<file path="config.mk">
export PLATFORM = ihp-sg13g2
export DESIGN_NAME = boot_bus_sequencer_flat
export DESIGN_NICKNAME = d
export VERILOG_FILES = /design/src/rtl/boot_bus_sequencer_if.sv /design/src/rtl/boot_bus_sequencer.sv /design/src/flat_wrapper.sv
export SDC_FILE = /design/constraint.sdc
export NUM_CORES = 1
export LEC_CHECK = 0
export BUFFER_PORTS_ARGS = -buffer_cell sg13g2_buf_4
export CORE_MARGIN = 18
export CORE_UTILIZATION = 39
export CTS_CLUSTER_DIAMETER = 80
export DETAILED_ROUTE_END_ITERATION = 8
export GPL_TIMING_DRIVEN = 0
export HOLD_SLACK_MARGIN = 0.12
export SYNTH_ARGS = -nofsm -noshare
export SYNTH_HDL_FRONTEND = slang
export SYNTH_SLANG_ARGS = --single-unit
</file>
<file path="constraint.sdc">
create_clock -name clock -period 2.6 [get_ports clock]
set_input_delay 0.26 -clock clock [delete_from_list [all_inputs] [get_ports clock]]
set_output_delay 0.26 -clock clock [all_outputs]
set_load 0.1 [all_outputs]
</file>
<file path="src/rtl/boot_bus_sequencer_if.sv">
// Shared boot/CPU/DMA bus bundle.
// master = sequencer, slave = copier/CPU/DMA/memory side.
interface boot_bus_sequencer_if;
    logic        copier_reset_n;
    logic        copier_done;
    logic [15:0] copier_address;
    logic        copier_ram_we_n;
    logic        cpu_reset_n;
    logic        cpu_idle;
    logic        cpu_wait_n;
    logic [15:0] cpu_address;
    logic        cpu_ram_we_n;
    logic        cpu_ram_cs_n;
    logic        dma_req;
    logic        dma_gnt;
    logic [15:0] dma_address;
    logic        dma_ram_we_n;
    logic [15:0] address;
    logic        ram_we_n;
    logic        ram_cs_n;
    logic        eeprom_oe_n;
    logic        eeprom_cs_n;
    logic        boot_done;

    modport master (
        output copier_reset_n,
        input  copier_done,
        input  copier_address,
        input  copier_ram_we_n,
        output cpu_reset_n,
        input  cpu_idle,
        output cpu_wait_n,
        input  cpu_address,
        input  cpu_ram_we_n,
        input  cpu_ram_cs_n,
        input  dma_req,
        output dma_gnt,
        input  dma_address,
        input  dma_ram_we_n,
        output address,
        output ram_we_n,
        output ram_cs_n,
        output eeprom_oe_n,
        output eeprom_cs_n,
        output boot_done
    );

    modport slave (
        input  copier_reset_n,
        output copier_done,
        output copier_address,
        output copier_ram_we_n,
        input  cpu_reset_n,
        output cpu_idle,
        input  cpu_wait_n,
        output cpu_address,
        output cpu_ram_we_n,
        output cpu_ram_cs_n,
        output dma_req,
        input  dma_gnt,
        output dma_address,
        output dma_ram_we_n,
        input  address,
        input  ram_we_n,
        input  ram_cs_n,
        input  eeprom_oe_n,
        input  eeprom_cs_n,
        input  boot_done
    );
endinterface

</file>
<file path="src/rtl/boot_bus_sequencer.sv">
// Boot bus owner: copier boot, CPU release, then CPU/DMA arbitration.
// Control outputs are registered; the address/strobe mux decodes state.
module boot_bus_sequencer #(
    parameter int unsigned COPIER_RESET_CYCLES = 4,
    parameter int unsigned RELEASE_CYCLES      = 2,
    parameter int unsigned DMA_MAX_CYCLES      = 64
) (
    input  logic                  clock,
    input  logic                  reset_n,
    boot_bus_sequencer_if.master  bus
);

    typedef enum logic [2:0] {
        HOLD   = 3'd0,
        COPY   = 3'd1,
        SETTLE = 3'd2,
        CPU    = 3'd3,
        DMA    = 3'd4,
        COOL   = 3'd5
    } state_e;

    localparam logic [15:0] HOLD_LAST   = 16'(COPIER_RESET_CYCLES - 1);
    localparam logic [15:0] SETTLE_LAST = 16'(RELEASE_CYCLES - 1);
    localparam logic [15:0] DMA_LAST    = 16'(DMA_MAX_CYCLES - 1);

    state_e      state_q, state_d;
    logic [15:0] cnt_q, cnt_d;

    logic copier_reset_n_q;
    logic cpu_reset_n_q;
    logic cpu_wait_n_q;
    logic dma_gnt_q;
    logic boot_done_q;

    logic [15:0] address_mux;
    logic        ram_we_mux;
    logic        ram_cs_mux;
    logic        eeprom_oe_mux;
    logic        eeprom_cs_mux;

    // Next-state and cycle counter for boot timing and DMA hold limit.
    always_comb begin
        state_d = state_q;
        cnt_d   = cnt_q;
        case (state_q)
            HOLD: begin
                if (cnt_q == HOLD_LAST) begin
                    state_d = COPY;
                    cnt_d   = '0;
                end else begin
                    cnt_d = cnt_q + 16'd1;
                end
            end
            COPY: begin
                if (bus.copier_done) begin
                    state_d = SETTLE;
                    cnt_d   = '0;
                end
            end
            SETTLE: begin
                if (cnt_q == SETTLE_LAST) begin
                    state_d = CPU;
                    cnt_d   = '0;
                end else begin
                    cnt_d = cnt_q + 16'd1;
                end
            end
            CPU: begin
                if (bus.dma_req && bus.cpu_idle) begin
                    state_d = DMA;
                    cnt_d   = '0;
                end
            end
            DMA: begin
                if (!bus.dma_req) begin
                    state_d = CPU;
                    cnt_d   = '0;
                end else if (cnt_q == DMA_LAST) begin
                    state_d = COOL;
                    cnt_d   = '0;
                end else begin
                    cnt_d = cnt_q + 16'd1;
                end
            end
            COOL: begin
                state_d = CPU;
                cnt_d   = '0;
            end
            default: begin
                state_d = HOLD;
                cnt_d   = '0;
            end
        endcase
    end

    // State, counter and registered control outputs.
    always_ff @(posedge clock or negedge reset_n) begin
        if (!reset_n) begin
            state_q          <= HOLD;
            cnt_q            <= '0;
            copier_reset_n_q <= 1'b0;
            cpu_reset_n_q    <= 1'b0;
            cpu_wait_n_q     <= 1'b0;
            dma_gnt_q        <= 1'b0;
            boot_done_q      <= 1'b0;
        end else begin
            state_q          <= state_d;
            cnt_q            <= cnt_d;
            copier_reset_n_q <= (state_d != HOLD);
            cpu_reset_n_q    <= (state_d == CPU) || (state_d == DMA)
                                || (state_d == COOL);
            boot_done_q      <= (state_d == CPU) || (state_d == DMA)
                                || (state_d == COOL);
            cpu_wait_n_q     <= (state_d == CPU) || (state_d == COOL);
            dma_gnt_q        <= (state_d == DMA);
        end
    end

    // Bus owner mux; SETTLE parks the address high with all strobes off.
    always_comb begin
        address_mux   = 16'h0000;
        ram_we_mux    = 1'b1;
        ram_cs_mux    = 1'b1;
        eeprom_oe_mux = 1'b1;
        eeprom_cs_mux = 1'b1;
        case (state_q)
            COPY: begin
                address_mux   = bus.copier_address;
                ram_we_mux    = bus.copier_ram_we_n;
                ram_cs_mux    = 1'b0;
                eeprom_oe_mux = 1'b0;
                eeprom_cs_mux = 1'b0;
            end
            SETTLE: begin
                address_mux = 16'hFFFF;
            end
            CPU, COOL: begin
                address_mux = bus.cpu_address;
                ram_we_mux  = bus.cpu_ram_we_n;
                ram_cs_mux  = bus.cpu_ram_cs_n;
            end
            DMA: begin
                address_mux = bus.dma_address;
                ram_we_mux  = bus.dma_ram_we_n;
                ram_cs_mux  = 1'b0;
            end
            default: begin
                address_mux = 16'h0000;
            end
        endcase
    end

    assign bus.copier_reset_n = copier_reset_n_q;
    assign bus.cpu_reset_n    = cpu_reset_n_q;
    assign bus.cpu_wait_n     = cpu_wait_n_q;
    assign bus.dma_gnt        = dma_gnt_q;
    assign bus.boot_done      = boot_done_q;
    assign bus.address        = address_mux;
    assign bus.ram_we_n       = ram_we_mux;
    assign bus.ram_cs_n       = ram_cs_mux;
    assign bus.eeprom_oe_n    = eeprom_oe_mux;
    assign bus.eeprom_cs_n    = eeprom_cs_mux;

endmodule

</file>
<file path="src/flat_wrapper.sv">
// flat-port wrapper written by rule: the top's interface ports become plain ports
module boot_bus_sequencer_flat 
#(
    parameter int unsigned COPIER_RESET_CYCLES = 4,
    parameter int unsigned RELEASE_CYCLES      = 2,
    parameter int unsigned DMA_MAX_CYCLES      = 64
)
  (clock, reset_n, bus_copier_reset_n, bus_copier_done, bus_copier_address, bus_copier_ram_we_n, bus_cpu_reset_n, bus_cpu_idle, bus_cpu_wait_n, bus_cpu_address, bus_cpu_ram_we_n, bus_cpu_ram_cs_n, bus_dma_req, bus_dma_gnt, bus_dma_address, bus_dma_ram_we_n, bus_address, bus_ram_we_n, bus_ram_cs_n, bus_eeprom_oe_n, bus_eeprom_cs_n, bus_boot_done);
  boot_bus_sequencer_if bus_i ();
  input  logic clock;
  input  logic reset_n;
  output wire logic [$bits(bus_i.copier_reset_n)-1:0] bus_copier_reset_n;
  input wire logic [$bits(bus_i.copier_done)-1:0] bus_copier_done;
  input wire logic [$bits(bus_i.copier_address)-1:0] bus_copier_address;
  input wire logic [$bits(bus_i.copier_ram_we_n)-1:0] bus_copier_ram_we_n;
  output wire logic [$bits(bus_i.cpu_reset_n)-1:0] bus_cpu_reset_n;
  input wire logic [$bits(bus_i.cpu_idle)-1:0] bus_cpu_idle;
  output wire logic [$bits(bus_i.cpu_wait_n)-1:0] bus_cpu_wait_n;
  input wire logic [$bits(bus_i.cpu_address)-1:0] bus_cpu_address;
  input wire logic [$bits(bus_i.cpu_ram_we_n)-1:0] bus_cpu_ram_we_n;
  input wire logic [$bits(bus_i.cpu_ram_cs_n)-1:0] bus_cpu_ram_cs_n;
  input wire logic [$bits(bus_i.dma_req)-1:0] bus_dma_req;
  output wire logic [$bits(bus_i.dma_gnt)-1:0] bus_dma_gnt;
  input wire logic [$bits(bus_i.dma_address)-1:0] bus_dma_address;
  input wire logic [$bits(bus_i.dma_ram_we_n)-1:0] bus_dma_ram_we_n;
  output wire logic [$bits(bus_i.address)-1:0] bus_address;
  output wire logic [$bits(bus_i.ram_we_n)-1:0] bus_ram_we_n;
  output wire logic [$bits(bus_i.ram_cs_n)-1:0] bus_ram_cs_n;
  output wire logic [$bits(bus_i.eeprom_oe_n)-1:0] bus_eeprom_oe_n;
  output wire logic [$bits(bus_i.eeprom_cs_n)-1:0] bus_eeprom_cs_n;
  output wire logic [$bits(bus_i.boot_done)-1:0] bus_boot_done;
  assign bus_copier_reset_n = bus_i.copier_reset_n;
  assign bus_i.copier_done = bus_copier_done;
  assign bus_i.copier_address = bus_copier_address;
  assign bus_i.copier_ram_we_n = bus_copier_ram_we_n;
  assign bus_cpu_reset_n = bus_i.cpu_reset_n;
  assign bus_i.cpu_idle = bus_cpu_idle;
  assign bus_cpu_wait_n = bus_i.cpu_wait_n;
  assign bus_i.cpu_address = bus_cpu_address;
  assign bus_i.cpu_ram_we_n = bus_cpu_ram_we_n;
  assign bus_i.cpu_ram_cs_n = bus_cpu_ram_cs_n;
  assign bus_i.dma_req = bus_dma_req;
  assign bus_dma_gnt = bus_i.dma_gnt;
  assign bus_i.dma_address = bus_dma_address;
  assign bus_i.dma_ram_we_n = bus_dma_ram_we_n;
  assign bus_address = bus_i.address;
  assign bus_ram_we_n = bus_i.ram_we_n;
  assign bus_ram_cs_n = bus_i.ram_cs_n;
  assign bus_eeprom_oe_n = bus_i.eeprom_oe_n;
  assign bus_eeprom_cs_n = bus_i.eeprom_cs_n;
  assign bus_boot_done = bus_i.boot_done;
  boot_bus_sequencer #(.COPIER_RESET_CYCLES(COPIER_RESET_CYCLES), .RELEASE_CYCLES(RELEASE_CYCLES), .DMA_MAX_CYCLES(DMA_MAX_CYCLES)) u_core (.clock(clock), .reset_n(reset_n), .bus(bus_i));
endmodule
</file>
==> out/results.txt, run 1 <==
Measured slew at the worst slew-check pin = 0.3607 ns
Vias in the first global route = 2282
Pre-antenna DRT Iters = 4
Sw power = 1.250 mW
Dpl cells = 374
Arr. time, crit path = 1.80 ns
Critical path class = flip-flop to output port
Max_cap viols = 0
Leakage = 260.1 nW
Placement Cell Area = 4828 sq um
Worst-path clk slew = 0.05 ns
Die width = 130.5 microns
Clk sinks = 23
Layout area overhead = 40.76%
Global route overflow = 0
Setup violations, final = 0
Post-synth cell types = 27
IO Pins = 82
Starting Density = 0.4084
Pins over their fanout limit = 0
Final wirelength = 9699 microns
Setup_tns = 0 ns
Max-slew violation count = 0
DRT iter0 DRCs = 156
# rows = 24
Syn_nets = 327
FF+latch count, synth = 23
Cells after Synth = 270
Multiplexer area fraction after synthesis = 0
Fin nets = 438
VDD IR max = 6.511 mV
Part of the power in registers = 0.248
Ys Warns = 1
First-pass GRT wire length = 15240 microns
Pwr/cell area = 488.3 nW/um^2
Total core area = 8535 sq um
Via-per-instance ratio = 5.824
Switching Fraction = 0.5217
Combinational power share = 0.690
Critical path launch point type = flip-flop
RD Place Congestion = 0.5389
Hold Fails Final Rpt = 0
Post-cts resize count = 0
Clock network fraction of total power = 0.062
Fill cells = 487
Minimum clock period = 2.064 ns
Commonest non-fill, non-tap cells in the layout = buf_4, buf_1, a21oi_1
DR WL/cell = 25.52 microns
RSZ-0062 raised after global routing = no
Top layer in use = Metal4
Worst hold path type = input port to async pin
Share of layout cells above drive strength 1 = 0.2421
Worst Skew = 0.008218 ns
Wire length on Metal3 = 4215 microns
XOR/XNOR Fraction of Synth Area = 0.04165
Largest family of logic cells by synthesized area = simple AND/OR/NAND/NOR gates
CTS tree = built
DRC Markers = 0
CTS hold repair buffers = 0
Max FO, Critical Path = 8
Setup bufs post-CTS = 0
Vias post-DR = 2213
Post-synthesis simple-gate area fraction = 0.3405
Max clock buf depth = 2
CTS buffer count = 5
Status = completed
Ant diodes = 0
Critical path origin = u_core.state_q[0]$_DFF_PN0_
DIE HEIGHT = 130.5 microns
Root buffer cell = buf_4
F_max = 0.4844 GHz
Complex-gate fraction of the synthesized area = 0.2264
H-tree levels = 2
N_taps = 0
Average cell area after synthesis = 12.91 sq um
CP Capture Type = output port
Final Cell Area = 4906 sq um
Crit share post-route = 0.7940
Final ANT Viol Nets = 0
Metal4 wire length = 60 microns
Initial antenna violation count = 0
Largest net degree at the start of global routing = 9
Relative slew slack = 0.8561
HPWL after detailed placement = 8234 microns
WP data required = 2.34 ns
Mapped Area = 3485 sq um
Worst-Skew Late Latency = 0.19 ns
Internal power component = 1.145 mW
DIE AREA = 17040 sq um
GRT Total Usage = 0.07732
Port Buffers = 81
Pwr Total = 2.396 mW
Commonest non-fill, non-tap cell in the layout = buf_4
R2r startpoint = u_core.cnt_q[0]$_DFFE_PN0P_
Final Non-Filler Cells = 380
Sequential fraction of the synthesis area = 0.3233
WL Metal2 = 5423 microns
==> per-layer routing <==
layer,up-vias,track usage
Metal4,0,0
Metal5,-,0
Metal3,22,0.1197
Metal2,1006,0.1999
Metal1,1185,-
==> layout make-up <==
cell class / count / area (sq um) / area share
buffer: 23 / 194.1 / 0.03957
multi-input combinational: 216 / 2121 / 0.4323
timing repair buffer: 104 / 1343 / 0.2737
clock buffer: 5 / 72.58 / 0.01479
sequential: 23 / 1127 / 0.2297
clock inverter: 1 / 5.443 / 0.001109
inverter: 8 / 43.55 / 0.008876
==> state kept, by name, summed over array words and instances (netlist names) <==
register	cells
u_core.bus.copier_reset_n	1
u_core.bus.cpu_reset_n	1
u_core.bus.cpu_wait_n	1
u_core.bus.dma_gnt	1
u_core.cnt_q	16
u_core.state_q	3
==> path summary, 6_finish.rpt <==
kind                                                 to  slack, ns  depth (start not counted)
hold / removal              u_core.cnt_q[6]$_DFFE_PN0P_       0.25                          1
min in group clock          u_core.state_q[2]$_DFF_PN0_       0.28                          3
max in group asynchronous   u_core.state_q[2]$_DFF_PN0_       1.82                          3
setup / recovery                         bus_address[9]       0.54                         10
hold reg to reg             u_core.cnt_q[5]$_DFFE_PN0P_       0.33                          1
setup reg to reg           u_core.cnt_q[11]$_DFFE_PN0P_       1.07                          9
==> logic make-up after synthesis <==
logic type      after synthesis
compound gates               83
xor+xnor                     10
buf+inv                      31
flops                        23
simple gates                123
==> synthesized netlist by cell type, drive strengths merged <==
master	count	share of area
a21oi	40	0.10
o21ai	33	0.086
nor2	31	0.065
buf	23	0.056
dfrbpq	23	0.32
and2	19	0.049
or3	19	0.069
nand2	10	0.021
nand3	10	0.026
nand2b	9	0.023
inv	8	0.012
nand4	8	0.025
xor2	7	0.029
nor4	5	0.019
a21o	4	0.015
a221oi	3	0.012
a22oi	3	0.0093
and3	3	0.011
and4	3	0.012
nor2b	3	0.0078
xnor2	3	0.012
nand3b	2	0.0073
nor3	1	0.0047
==> critical path, cell delays in order, from the launching register on <==
cell	delay, ns
dfrbpq_1	0.25
buf_1	0.12
buf_1	0.16
buf_2	0.12
buf_1	0.17
buf_1	0.14
buf_1	0.18
and2_1	0.13
a21oi_1	0.04
o21ai_1	0.11
buf_4	0.20
==> power by group through the flow <==
stage / Clock, mW / Combinational, mW / Sequential (mW)
finish: 0.150 / 1.65 / 0.593
CTS: 0.152 / 1.66 / 0.593
detailed placement: 0 / 1.66 / 0.600
global route: 0.165 / 1.75 / 0.599
global placement: 0 / 1.61 / 0.599
floorplan: 0 / 1.12 / 0.653
==> metrics by stage <==
step	setup WS, ns	utilization	hold WS [ns]
3_5_place_dp	0.7588	0.5657	0.3118
2_1_floorplan	0.8003	-	0.2826
5_1_grt	0.3711	0.5748	0.2340
3_3_place_gp	1.030	0.5461	0.3094
6_report	0.5356	0.5748	0.2472
4_1_cts	0.5393	0.5748	0.2459
Power figures use the tool's default switching activity.
==> run 2: changes to the inputs <==
- ABC_AREA: unset -> 1
- PLACE_DENSITY: unset -> 0.68
- clock period: 2.6 -> 1.9 ns (I/O delays scaled with it)
==> run 2 against run 1 <==
Compared with the run above: core utilization grew 1.8 points; highest routed layer unchanged; critical path type unchanged; synthesized area fell by 20%; via count down 21%.
==> out/results.txt, run 2 <==
Status = completed
Worst Skew = 0.005805 ns (-0.002413 ns)
Via-per-instance ratio = 5.513 (-5.3%)
Vias in the first global route = 1795 (-21%)
Mapped Area = 2778 sq um (-20%)
Biggest regs = u_core.cnt_q (16), u_core.state_q (3)
Leakage = 207.3 nW (-20%)
CP Capture Type = output port
Arr. time, crit path = 1.53 ns (-0.27 ns)
Initial antenna violation count = 0 (unchanged)
Setup_tns = 0 ns (unchanged)
Starting Density = 0.3977 (-0.01071)
RD Place Congestion = 0.4940 (-8.3%)
R2r startpoint = u_core.cnt_q[1]$_DFFE_PN0P_
VDD IR max = 7.088 mV (+8.8%)
HPWL after detailed placement = 6658 microns (-19%)
Vias post-DR = 1753 (-21%)
Measured slew at the worst slew-check pin = 0.2696 ns (-0.09115 ns)
Minimum clock period = 1.721 ns
Total core area = 6985 sq um (-18%)
Multiplexer area fraction after synthesis = 0 (unchanged)
Ys Warns = 1 (unchanged)
Max FO, Critical Path = 8 (unchanged)
Reg2Reg Depth = 9 (unchanged)
Hold Fails Final Rpt = 0 (unchanged)
Worst hold path type = input port to async pin
Share of layout cells above drive strength 1 = 0.3208 (+0.07865)
Largest register by flop count = u_core.cnt_q
# rows = 22 (-8.3%)
GRT Total Usage = 0.07400 (-0.003325)
WL Metal2 = 4269 microns (-21%)
Root buffer cell = buf_4
Average cell area after synthesis = 12.63 sq um (-2.2%)
Max_cap viols = 0 (unchanged)
Complex-gate fraction of the synthesized area = 0.1005 (-0.1259)
DIE HEIGHT = 120.4 microns (-7.8%)
N_taps = 0 (unchanged)
First-pass GRT wire length = 11730 microns (-23%)
Metal4 wire length = 167 microns (+180%)
Leading area contributor after synthesis = dfrbpq_1
Syn_nets = 277 (-15%)
DIE AREA = 14500 sq um (-15%)
CTS tree = built
Max clock buf depth = 2 (unchanged)
Commonest non-fill, non-tap cells in the layout = buf_4, nand2_1, nor2_1
Critical path launch point type = flip-flop
Largest family of logic cells by synthesized area = simple AND/OR/NAND/NOR gates
Global route overflow = 0 (unchanged)
Post-synth cell types = 23 (-15%)
Die width = 120.4 microns (-7.8%)
FF+latch count, synth = 23 (unchanged)
Cells after Synth = 220 (-19%)
Commonest non-fill, non-tap cell in the layout = buf_4
Worst-Skew Late Latency = 0.19 ns (about the same)
Post-cts resize count = 0 (unchanged)
Pwr/cell area = 746.2 nW/um^2 (+53%)
Clk sinks = 23 (unchanged)
Pre-antenna DRT Iters = 4 (unchanged)
Final wirelength = 7655 microns (-21%)
Ant diodes = 0 (unchanged)
Max-slew violation count = 0 (unchanged)
Top_reg_cell synth = dfrbpq_1
Crit share post-route = 0.9056
Largest net degree at the start of global routing = 9 (unchanged)
Top layer in use = Metal4
Synth top cells by count = nand2_1, nor2_1, inv_1
Fin nets = 376 (-14%)
DRT iter0 DRCs = 84 (-46%)
Top cells by area, synth = dfrbpq_1, nand2_1, nor2_1, nand3_1, a21oi_1
Port Buffers = 81 (unchanged)
XOR/XNOR Fraction of Synth Area = 0 (-0.04165)
R2r setup slk = 0.20 ns (-0.87 ns)
CTS buffer count = 5 (unchanged)
DR WL/cell = 24.07 microns (-5.7%)
Post-synthesis simple-gate area fraction = 0.4266 (+0.08609)
F_max = 0.5812 GHz
Setup violations, final = 0 (unchanged)
Pwr Total = 3.090 mW (+29%)
Max reg flops = 16 (unchanged)
Fill cells = 397 (-18%)
R2r endpoint = u_core.cnt_q[15]$_DFFE_PN0P_
Hold slack = 0.1761 ns (-0.07113 ns)
Critical path class = flip-flop to output port
Wire length on Metal3 = 3218 microns (-24%)
DRC Markers = 0 (unchanged)
Worst-path clk slew = 0.04 ns (about the same)
Relative slew slack = 0.8925 (+0.03635)
RSZ-0062 raised after global routing = no
Pins over their fanout limit = 0 (unchanged)
H-tree levels = 2 (unchanged)
Layout area overhead = 49.05%
Sequential fraction of the synthesis area = 0.4057 (+0.08237)
Final ANT Viol Nets = 0 (unchanged)
IO Pins = 82 (unchanged)
Setup bufs post-CTS = 0 (unchanged)
CTS hold repair buffers = 0 (unchanged)
Most frequent cell after synthesis = nand2_1
Post-synth top area share = 0.4057 (+0.08237)
WP data required = 1.71 ns (-0.63 ns)
run 2: changes by cell type after synthesis, moves of 7 or more:
cell	previous run	this run
buf_1	19	7
nand3_1	10	18
xor2_1	7	0
inv_1	8	25
o21ai_1	33	6
or3_1	19	0
and2_1	19	2
a21oi_1	40	16
nand2_1	10	45
nor3_1	0	11
run 2: stage by stage:
stage | setup WS [ns] | util | instance area, sq um | cells
2_1_floorplan | 0.1483 | - | 2778 | 220
3_3_place_gp | 0.2699 | 0.5660 | 3954 | 301
3_5_place_dp | 0.2360 | 0.5774 | 4033 | 312
4_1_cts | 0.01715 | 0.5886 | 4111 | 318
5_1_grt | 0.006900 | 0.5927 | 4140 | 318
6_report | 0.1795 | 0.5927 | 4140 | 318
run 2: how the worst max path moves through the flow:
stage / slack, ns / startpoint / end / cells past startpoint
6_report: 0.18 / u_core.state_q[2]$_DFF_PN0_ / bus_address[14] / 9
5_1_grt: 0.007 / u_core.cnt_q[1]$_DFFE_PN0P_ / u_core.cnt_q[15]$_DFFE_PN0P_ / 9
4_1_cts: 0.02 / u_core.state_q[0]$_DFF_PN0_ / bus_address[4] / 11
3_5_place_dp: 0.24 / u_core.state_q[0]$_DFF_PN0_ / bus_address[4] / 11
3_3_place_gp: 0.27 / u_core.cnt_q[1]$_DFFE_PN0P_ / u_core.cnt_q[15]$_DFFE_PN0P_ / 9
2_1_floorplan: 0.15 / u_core.state_q[0]$_DFF_PN0_ / bus_ram_we_n / 8
run 2: logic make-up (layout without fill, tap and decap cells):
group,after synthesis,count (layout)
buf+inv,32,130
flops,23,23
simple gates,136,136
compound gates,29,29
run 2: per-layer routing:
layer   GRT usage  vias to the layer above
Metal3     0.1121                       21
Metal2     0.1937                      786
Metal5          0                        -
Metal4          0                        0
Metal1          -                      946
run 2: report_power, final:
part           total (mW)  internal (mW)  switching [mW]
registers           0.832          0.787          0.0446
logic                2.05          0.577            1.48
clock network       0.203         0.0986           0.105
run 2: area by class of cell:
cell class / count / area, sq um / share of cell area
Inverter: 25 / 136.1 / 0.03287
Buffer: 7 / 52.62 / 0.01271
Clock inverter: 1 / 5.443 / 0.001315
Sequential cell: 23 / 1127 / 0.2721
Clock buffer: 5 / 72.58 / 0.01753
Timing Repair Buffer: 92 / 1283 / 0.3098
Multi-Input combinational cell: 165 / 1464 / 0.3536
run 2: worst max-delay path: stages, from the launching register on:
cell and delay [ns]:
dfrbpq_1 0.21, nor2b_1 0.15, nand2_1 0.09, inv_1 0.07, buf_1 0.18, buf_1 0.14
buf_1 0.18, a21oi_1 0.10, nand3_1 0.06, buf_4 0.17
